--- config.mk ---
export PLATFORM = asap7
export DESIGN_NAME = program_loader_flat
export DESIGN_NICKNAME = d
export VERILOG_FILES = /design/src/rtl/program_loader_if.sv /design/src/rtl/program_loader.sv /design/src/flat_wrapper.sv
export SDC_FILE = /design/constraint.sdc
export NUM_CORES = 1
export LEC_CHECK = 0
export ABC_CLOCK_PERIOD_IN_PS = 710
export BUFFER_PORTS_ARGS = -buffer_cell BUFx2_ASAP7_75t_R
export CAP_MARGIN = 10
export CORE_MARGIN = 2
export CORE_UTILIZATION = 50
export CORNER = BC
export CTS_BUF_LIST = BUFx4_ASAP7_75t_R
export DETAILED_ROUTE_END_ITERATION = 8
export PLACE_DENSITY = 0.72
export SYNTH_ARGS = -nofsm -noshare
export SYNTH_HDL_FRONTEND = slang
export SYNTH_SLANG_ARGS = --single-unit
--- constraint.sdc ---
# times in ps, capacitances in fF
create_clock -name clk -period 710 [get_ports clk]
set_input_delay 35.5 -clock clk [delete_from_list [all_inputs] [get_ports clk]]
set_output_delay 35.5 -clock clk [all_outputs]
set_load 5 [all_outputs]
--- src/rtl/program_loader_if.sv ---
// Byte-stream and program-memory write bus of the program loader.
// master: the environment side (byte source, memory).
// slave:  the loader side.
`timescale 1ns/1ps

interface program_loader_if;
    logic [7:0] in_data;
    logic       in_valid;
    logic       in_ready;
    logic [9:0] mem_address;
    logic [7:0] mem_data;
    logic       mem_write_enable;

    modport master (
        output in_data,
        output in_valid,
        input  in_ready,
        input  mem_address,
        input  mem_data,
        input  mem_write_enable
    );

    modport slave (
        input  in_data,
        input  in_valid,
        output in_ready,
        output mem_address,
        output mem_data,
        output mem_write_enable
    );
endinterface

--- src/rtl/program_loader.sv ---
// program_loader: receives LEN_LO, LEN_HI, N data bytes (1..1024) and writes
// them to a 1024x8 program memory, holding the CPU until the load completes.
// Optional feature: define LOADER_CHECKSUM_EN to require a trailing mod-256
// checksum byte of the data bytes before DONE.
`timescale 1ns/1ps

module program_loader (
    input  logic            clk,
    input  logic            reset_n,
    input  logic            restart,
    program_loader_if.slave bus,
    output logic            cpu_hold,
    output logic            done,
    output logic            error
);

    localparam logic [15:0] MAX_LEN = 16'd1024;

    typedef enum logic [2:0] {
        ST_LEN_LO,
        ST_LEN_HI,
        ST_DATA,
`ifdef LOADER_CHECKSUM_EN
        ST_CHECKSUM,
`endif
        ST_DONE,
        ST_ERROR
    } state_t;

    state_t      r_state;
    state_t      w_next_state;

    logic [10:0] r_count;        // data bytes accepted so far
    logic [10:0] r_length;       // validated length N (low byte staged in LEN_LO)
    logic [9:0]  r_mem_address;
    logic [7:0]  r_mem_data;
    logic        r_mem_we;
`ifdef LOADER_CHECKSUM_EN
    logic [7:0]  r_sum;
`endif

    logic        w_in_ready;
    logic        w_xfer;
    logic        w_last;
    logic        w_restart;
    logic        w_len_ok;
    logic [15:0] w_len;
    logic [10:0] w_count_next;

    // Ready depends on state only, so the transfer term never loops through the FSM.
    assign w_in_ready   = (r_state != ST_DONE) && (r_state != ST_ERROR);
    assign w_xfer       = bus.in_valid && w_in_ready;
    assign w_restart    = restart && !w_in_ready;
    assign w_len        = {bus.in_data, r_length[7:0]};
    assign w_len_ok     = (w_len != 16'd0) && (w_len <= MAX_LEN);
    assign w_count_next = r_count + 11'd1;
    assign w_last       = (w_count_next == r_length);

    assign bus.in_ready         = w_in_ready;
    assign bus.mem_address      = r_mem_address;
    assign bus.mem_data         = r_mem_data;
    assign bus.mem_write_enable = r_mem_we;

    // State register.
    always_ff @(posedge clk or negedge reset_n) begin
        // NOTE: sequential logic uses <= so every register sees pre-edge values.
        if (!reset_n) begin
            r_state <= ST_LEN_LO;
        end else begin
            r_state <= w_next_state;
        end
    end

    // Next-state decode and state-derived status outputs.
    always_comb begin
        // NOTE: defaults first, so no path leaves an output unassigned (no latch).
        w_next_state = r_state;
        cpu_hold     = 1'b1;
        done         = 1'b0;
        error        = 1'b0;
        case (r_state)
            ST_LEN_LO: begin
                if (w_xfer) w_next_state = ST_LEN_HI;
            end
            ST_LEN_HI: begin
                if (w_xfer) w_next_state = w_len_ok ? ST_DATA : ST_ERROR;
            end
            ST_DATA: begin
                if (w_xfer && w_last) begin
`ifdef LOADER_CHECKSUM_EN
                    w_next_state = ST_CHECKSUM;
`else
                    w_next_state = ST_DONE;
`endif
                end
            end
`ifdef LOADER_CHECKSUM_EN
            ST_CHECKSUM: begin
                if (w_xfer) w_next_state = (bus.in_data == r_sum) ? ST_DONE : ST_ERROR;
            end
`endif
            ST_DONE: begin
                cpu_hold = 1'b0;
                done     = 1'b1;
                if (w_restart) w_next_state = ST_LEN_LO;
            end
            ST_ERROR: begin
                error = 1'b1;
                if (w_restart) w_next_state = ST_LEN_LO;
            end
            default: begin
                w_next_state = ST_LEN_LO;
            end
        endcase
    end

    // Length capture, byte counter, checksum and the one-cycle write strobe.
    always_ff @(posedge clk or negedge reset_n) begin
        if (!reset_n) begin
            r_count       <= '0;
            r_length      <= '0;
            r_mem_address <= '0;
            r_mem_data    <= '0;
            r_mem_we      <= 1'b0;
`ifdef LOADER_CHECKSUM_EN
            r_sum         <= '0;
`endif
        end else begin
            r_mem_we <= 1'b0;
            if (w_restart) begin
                r_count  <= '0;
                r_length <= '0;
`ifdef LOADER_CHECKSUM_EN
                r_sum    <= '0;
`endif
            end else if (w_xfer) begin
                case (r_state)
                    ST_LEN_LO: r_length <= {3'b000, bus.in_data};
                    // Out-of-range lengths lead to ERROR, so truncation is harmless.
                    ST_LEN_HI: r_length <= w_len[10:0];
                    ST_DATA: begin
                        r_mem_we      <= 1'b1;
                        r_mem_address <= r_count[9:0];
                        r_mem_data    <= bus.in_data;
                        r_count       <= w_count_next;
`ifdef LOADER_CHECKSUM_EN
                        r_sum         <= r_sum + bus.in_data;
`endif
                    end
                    default: ;
                endcase
            end
        end
    end

endmodule

--- src/flat_wrapper.sv ---
// flat-port wrapper written by rule: the top's interface ports become plain ports
module program_loader_flat 
  (clk, reset_n, restart, cpu_hold, done, error, bus_in_data, bus_in_valid, bus_in_ready, bus_mem_address, bus_mem_data, bus_mem_write_enable);
  program_loader_if bus_i ();
  input  logic clk;
  input  logic reset_n;
  input  logic restart;
  output logic cpu_hold;
  output logic done;
  output logic error;
  input wire logic [$bits(bus_i.in_data)-1:0] bus_in_data;
  input wire logic [$bits(bus_i.in_valid)-1:0] bus_in_valid;
  output wire logic [$bits(bus_i.in_ready)-1:0] bus_in_ready;
  output wire logic [$bits(bus_i.mem_address)-1:0] bus_mem_address;
  output wire logic [$bits(bus_i.mem_data)-1:0] bus_mem_data;
  output wire logic [$bits(bus_i.mem_write_enable)-1:0] bus_mem_write_enable;
  assign bus_i.in_data = bus_in_data;
  assign bus_i.in_valid = bus_in_valid;
  assign bus_in_ready = bus_i.in_ready;
  assign bus_mem_address = bus_i.mem_address;
  assign bus_mem_data = bus_i.mem_data;
  assign bus_mem_write_enable = bus_i.mem_write_enable;
  program_loader u_core (.clk(clk), .reset_n(reset_n), .restart(restart), .bus(bus_i), .cpu_hold(cpu_hold), .done(done), .error(error));
endmodule
# After elaboration in Yosys (flattened, before gate mapping)

Index checks and enable logic that the tools add are counted.

Output and inout port bits: 23
Register bits: 44
Input bits: 12
Word-level logic and storage cells: 58

Equal/unequal tests: 12
Mux-type cells: 18
Bitwise operators: 1
$add $sub $neg: 1
$lt $le $gt $ge: 1
Reductions and logical operators: 18

Operators by type and width:

| operator                                                          | number |
|---|---|
| two-way mux 11 bit                                                | 5 |
| case mux 11 bit (2 select lines)                                  | 1 |
| less-or-equal comparator 16 x 11 -> 1 bit (second input constant) | 1 |
| nonzero test 16 bit                                               | 1 |
| two-way mux 3 bit                                                 | 5 |
| case mux 3 bit (4 select lines)                                   | 1 |
| adder 11 x 1 -> 11 bit (second input constant)                    | 1 |
| == test 11 bit                                                    | 1 |
| != test 2 x 1 -> 1 bit (second input constant)                    | 5 |
| == test 3 x 2 -> 1 bit (second input constant)                    | 2 |
| two-way mux 1 bit                                                 | 6 |
| AND reduction 3 bit                                               | 2 |
| nonzero test 2 bit                                                | 3 |
| logical AND 1 bit                                                 | 5 |
| AND reduction 2 bit                                               | 2 |
| AND reduction 4 bit                                               | 1 |
| == test 3 x 1 -> 1 bit (second input constant)                    | 1 |
| == test 3 bit (second input constant)                             | 1 |
| logical NOT 3 bit                                                 | 1 |
| != test 3 x 2 -> 1 bit (second input constant)                    | 1 |
| != test 3 bit (second input constant)                             | 1 |
| nonzero test 3 bit                                                | 1 |
| OR reduction 2 bit                                                | 1 |
| logical NOT 1 bit                                                 | 1 |
| NOT 1 bit                                                         | 1 |

# Depth between registers and ports, before layout

Word-level depth: 6
Mapped depth: 9
Gate-level depth less buffers: 6

# Worst setup path before layout

Ideal clock, no wire load.

Path type: reg2reg
Start point: reg u_core.r_count[3]
End point: reg u_core.r_state[0]
Arrival time: 222.6 ps
Setup time: 14.6 ps
Slack: 472.7 ps
Cell stages (with the launch flop): 9
Cells stage by stage: DFFASRHQNx1 -> BUFx6f -> OR4x1 -> BUFx6f -> OR4x2 -> XNOR2x1 -> AND5x1 -> AND5x1 -> OA21x2

Longest elaborated chain between the ends: 5

Ends and longest elaborated chain:

| item                             | RTL line              | RTL |
|---|---|---|
| from (decl)                      | program_loader.sv:33  | `logic [10:0] r_count;` |
| from (signal assigned)           | program_loader.sv:145 | `r_count <= w_count_next;` |
| adder 11 x 1 -> 11 bit           | program_loader.sv:56  | `assign w_count_next = r_count + 11'd1;` |
| == test 11 bit                   | program_loader.sv:57  | `assign w_last = (w_count_next == r_length);` |
| logical AND 1 bit                | program_loader.sv:89  | `if (w_xfer && w_last) begin` |
| != test 2 x 1 -> 1 bit (no line) | n/a                   |  |
| AND reduction 4 bit (no line)    | n/a                   |  |
| to (signal assigned)             | program_loader.sv:70  | `r_state <= w_next_state;` |
| to (decl)                        | program_loader.sv:30  | `state_t r_state;` |

No other way between the ends.
A chain may end at the register's enable or synchronous reset.

# Worst setup path after layout

Start point: reg u_core.r_state[2]
End point: reg u_core.r_count[7]

Longest elaborated chain between the ends: 6

Ends and longest elaborated chain:

| item                                                           | RTL line             | RTL |
|---|---|---|
| != test 3 x 2 -> 1 bit / != test 3 bit (equally long branches) | program_loader.sv:51 | `assign w_in_ready = (r_state != ST_DONE) && (r_state != ST_ERROR);` |
| logical AND 1 bit                                              | program_loader.sv:51 |  |
| logical NOT 1 bit                                              | program_loader.sv:53 | `assign w_restart = restart && !w_in_ready;` |
| logical AND 1 bit                                              | program_loader.sv:53 |  |
| nonzero test 2 bit (no line)                                   | n/a                  |  |
| AND reduction 2 bit (no line)                                  | n/a                  |  |

Several ways; a longest one is shown, not always the timed one.

==> flow_metrics.env <==
export IMPL_period_share_pct=54.82
export IMPL_p_int_uw=259.5
export IMPL_cts_inserted_buffers=5
export IMPL_wl_m3_um=302
export IMPL_via_per_inst=6.119
export IMPL_path_clk_slew_ps=19
export IMPL_synth_area_leaders="DFFASRHQNx1 (46%), INVx1 (5.4%), XNOR2x2 (4.8%), AO22x1 (4.7%), AND2x2 (4.6%)"
export IMPL_vias=2374
export IMPL_skew_ps=2.970
export IMPL_ys_warn_count=1
export IMPL_cts_hold_buf=0
export IMPL_setup_viol=0
export IMPL_grt_pass1_wl_um=1048
export IMPL_syn_avg_cell_area_um2=0.1428
export IMPL_drcViolationCount=0
export IMPL_status="completed"
export IMPL_antenna_left=0
export IMPL_p_seq_share_pct=39.7
export IMPL_total_leakage_power_nw=19.61
export IMPL_fillers=409
export IMPL_drv_cap=0
export IMPL_cp_max_fo=38
export IMPL_initial_core_util_pct=51.33
export IMPL_max_vdd_ir_drop_v=0.002008
export IMPL_ys_seq_elements=44
export IMPL_ys_seq_area_share_pct=45.80
export IMPL_clk_path_buf_depth=2
export IMPL_finalHoldViolCount=0
export IMPL_worstSetupEndpointType="flop"
export IMPL_tns_ps=0
export IMPL_grt_max_degree=45
export IMPL_dieArea_um2=157.1
export IMPL_port_buffer_count=34
export IMPL_final_nets=337
export IMPL_max_freq_mhz=2569
export IMPL_core_region_area_um2=70.96
export IMPL_cts_sinks=44
export IMPL_drive_gt1_share_pct=29.75
export IMPL_synthCells=255
export IMPL_cts_tree="done"
export IMPL_relSlewSlack_pct=31.65
export IMPL_synth_area_leader_cell="DFFASRHQNx1"
export IMPL_worst_pin_slew_ps=218.7
export IMPL_slew_violations=0
export IMPL_grt_overflow=0
export IMPL_start_kind="flop"
export IMPL_cp_required_ps=749
export IMPL_combPwrFrac_pct=48.3
export IMPL_pin_count=35
export IMPL_syn2layout_area_growth_pct=15.33
export IMPL_power_uw=427.3
export IMPL_hpwl_um=488.7
export IMPL_die_h_um=12.53
export IMPL_yosys_most_used_dff="DFFASRHQNx1"
export IMPL_async_flop_share_pct=100.0
export IMPL_grt_pass1_vias=2230
export IMPL_htreeDepth=2
export IMPL_syn_area_um2=36.42
export IMPL_cts_resized=0
export IMPL_drt_m2_wl_um=240
export IMPL_hold_class="in2reg"
export IMPL_routed_wl_um=632
export IMPL_std_cell_rows=31
export IMPL_netSwitchingPower_uw=167.7
export IMPL_dr_first_iter_drc_count=51
export IMPL_firstDrtPassIters=2
export IMPL_rsz0062_at_grt="no"
export IMPL_cp_data_arrival_time_ps=428
export IMPL_min_period_ps=389.2
export IMPL_crit_type="reg2reg"
export IMPL_post_cts_setup_buffer_count=0
export IMPL_die_w_um=12.53
export IMPL_cts_root_buffer="BUFx4"
export IMPL_antenna_cells=0
export IMPL_clkLatencyLatePin_ps=43
export IMPL_p_clk_share_pct=12.0
export IMPL_grt_use_total_pct=5.146
export IMPL_globalplace_congestion=0.5594
export IMPL_netlist_area_leader_share_pct=45.80
export IMPL_p_sw_share_pct=39.26
export IMPL_dr_wl_m4_um=74
export IMPL_p_per_area_mw_per_mm2=10170
export IMPL_synthDistinctLibCells=36
export IMPL_wl_per_cell_um=1.629
## cells in the mapped netlist, types with 2 or more instances
cell / number
AND2x2: 19
AND3x1: 8
AND4x1: 4
AND4x2: 2
AND5x1: 3
AO21x1: 17
AO22x1: 13
AOI21x1: 6
BUFx2: 7
BUFx3: 3
BUFx6f: 3
DFFASRHQNx1: 44
INVx1: 45
NAND2x1: 10
NOR2x1: 11
OA21x2: 12
OAI21x1: 4
OAI22x1: 3
OR3x1: 8
OR4x1: 3
OR4x2: 3
XNOR2x1: 2
XNOR2x2: 11
XOR2x2: 2
## cells in the final DEF, fill, tap and decap left out, types with 6 or more instances in the layout
master       count
INVx1           45
DFFASRHQNx1     44
TIEHIx1         44
BUFx2           34
AND2x2          19
AO21x1          17
AO22x1          13
OA21x2          12
NOR2x1          11
XNOR2x2         11
NAND2x1         10
AND3x1           8
OR3x1            8
AOI21x1          6
BUFx4            6
## registers in the layout, summed over array words and instances (netlist names)
signal / cells
u_core.bus.mem_write_enable: 1
u_core.bus.mem_address: 10
u_core.r_state: 3
u_core.r_length: 11
u_core.bus.mem_data: 8
u_core.r_count: 11
## cell type report
type,instances,area (um2),area share [%]
Multi-Input combinational cell,151,16.40,39.05
Clock inverter,2,0.1312,0.3124
Tie cell,44,1.925,4.582
Sequential cell,44,16.68,39.71
Timing Repair Buffer,34,2.479,5.901
Tap cell,62,1.808,4.304
Inverter,45,1.968,4.686
Clock buffer,6,0.6124,1.458
## final timing paths
| kind | start | end | slack [ps] | cells past startpoint |
|---|---|---|---|---|
| setup / recovery | u_core.r_state[2] | u_core.r_count[7] | 321 | 6 |
| max in group asynchronous | reset_n | u_core.r_length[8] | 664 | 1 |
| hold reg to reg | u_core.bus.mem_address[7] | u_core.bus.mem_address[7] | 40 | 1 |
| min in group asynchronous | reset_n | u_core.bus.mem_address[3] | 17 | 1 |
| hold / removal | restart | u_core.r_state[1] | 5 | 2 |
| setup reg to reg | u_core.r_state[2] | u_core.r_count[7] | 321 | 6 |
## kinds of logic (layout without fill, tap and decap cells)
family | Yosys count | after routing | synth area share (%)
AO/OA/AOI/OAI | 60 | 60 | 18.61
XOR/XNOR | 15 | 15 | 6.685
buffers and inverters | 59 | 87 | 9.047
flip-flops | 44 | 44 | 45.80
other | 1 | 44 | 0.1201
AND/OR/NAND/NOR | 76 | 76 | 19.74
## through the flow
step | util, % | hold WS (ps) | instances | instance area, um2 | worst slack [ps]
2_1_floorplan | - | 18.60 | 298 | 38.30 | 472.7
4_1_cts | 59.19 | 5.055 | 388 | 42.01 | 321.4
6_report | 59.19 | 5.362 | 388 | 42.01 | 320.8
3_5_place_dp | 58.15 | 39.56 | 380 | 41.26 | 324.9
5_1_grt | 59.19 | 3.317 | 388 | 42.01 | 305.4
3_3_place_gp | 58.15 | 39.24 | 380 | 41.26 | 330.7
## routing by layer
metal	part of all wire [%]	track usage, %
M7	0	0
M6	0	0
M5	2.2	1.143
M4	12	3.185
M3	48	10.25
M2	38	10.60
## critical path, cell delays in order (launching register included)
cell,delay [ps]
DFFASRHQNx1,56
INVx1,22
OR4x1,66
INVx1,115
NOR2x1,70
AO21x1,28
AO22x1,19
## power by group through the flow
stage	Sequential [mW]	Clock (mW)	Combinational, mW
2_1_floorplan	0.160	0	0.183
3_5_place_dp	0.172	0	0.207
5_1_grt	0.173	0.0552	0.216
4_1_cts	0.170	0.0521	0.208
6_report	0.170	0.0514	0.206
3_3_place_gp	0.172	0	0.206
Power figures use the tool's default switching activity.
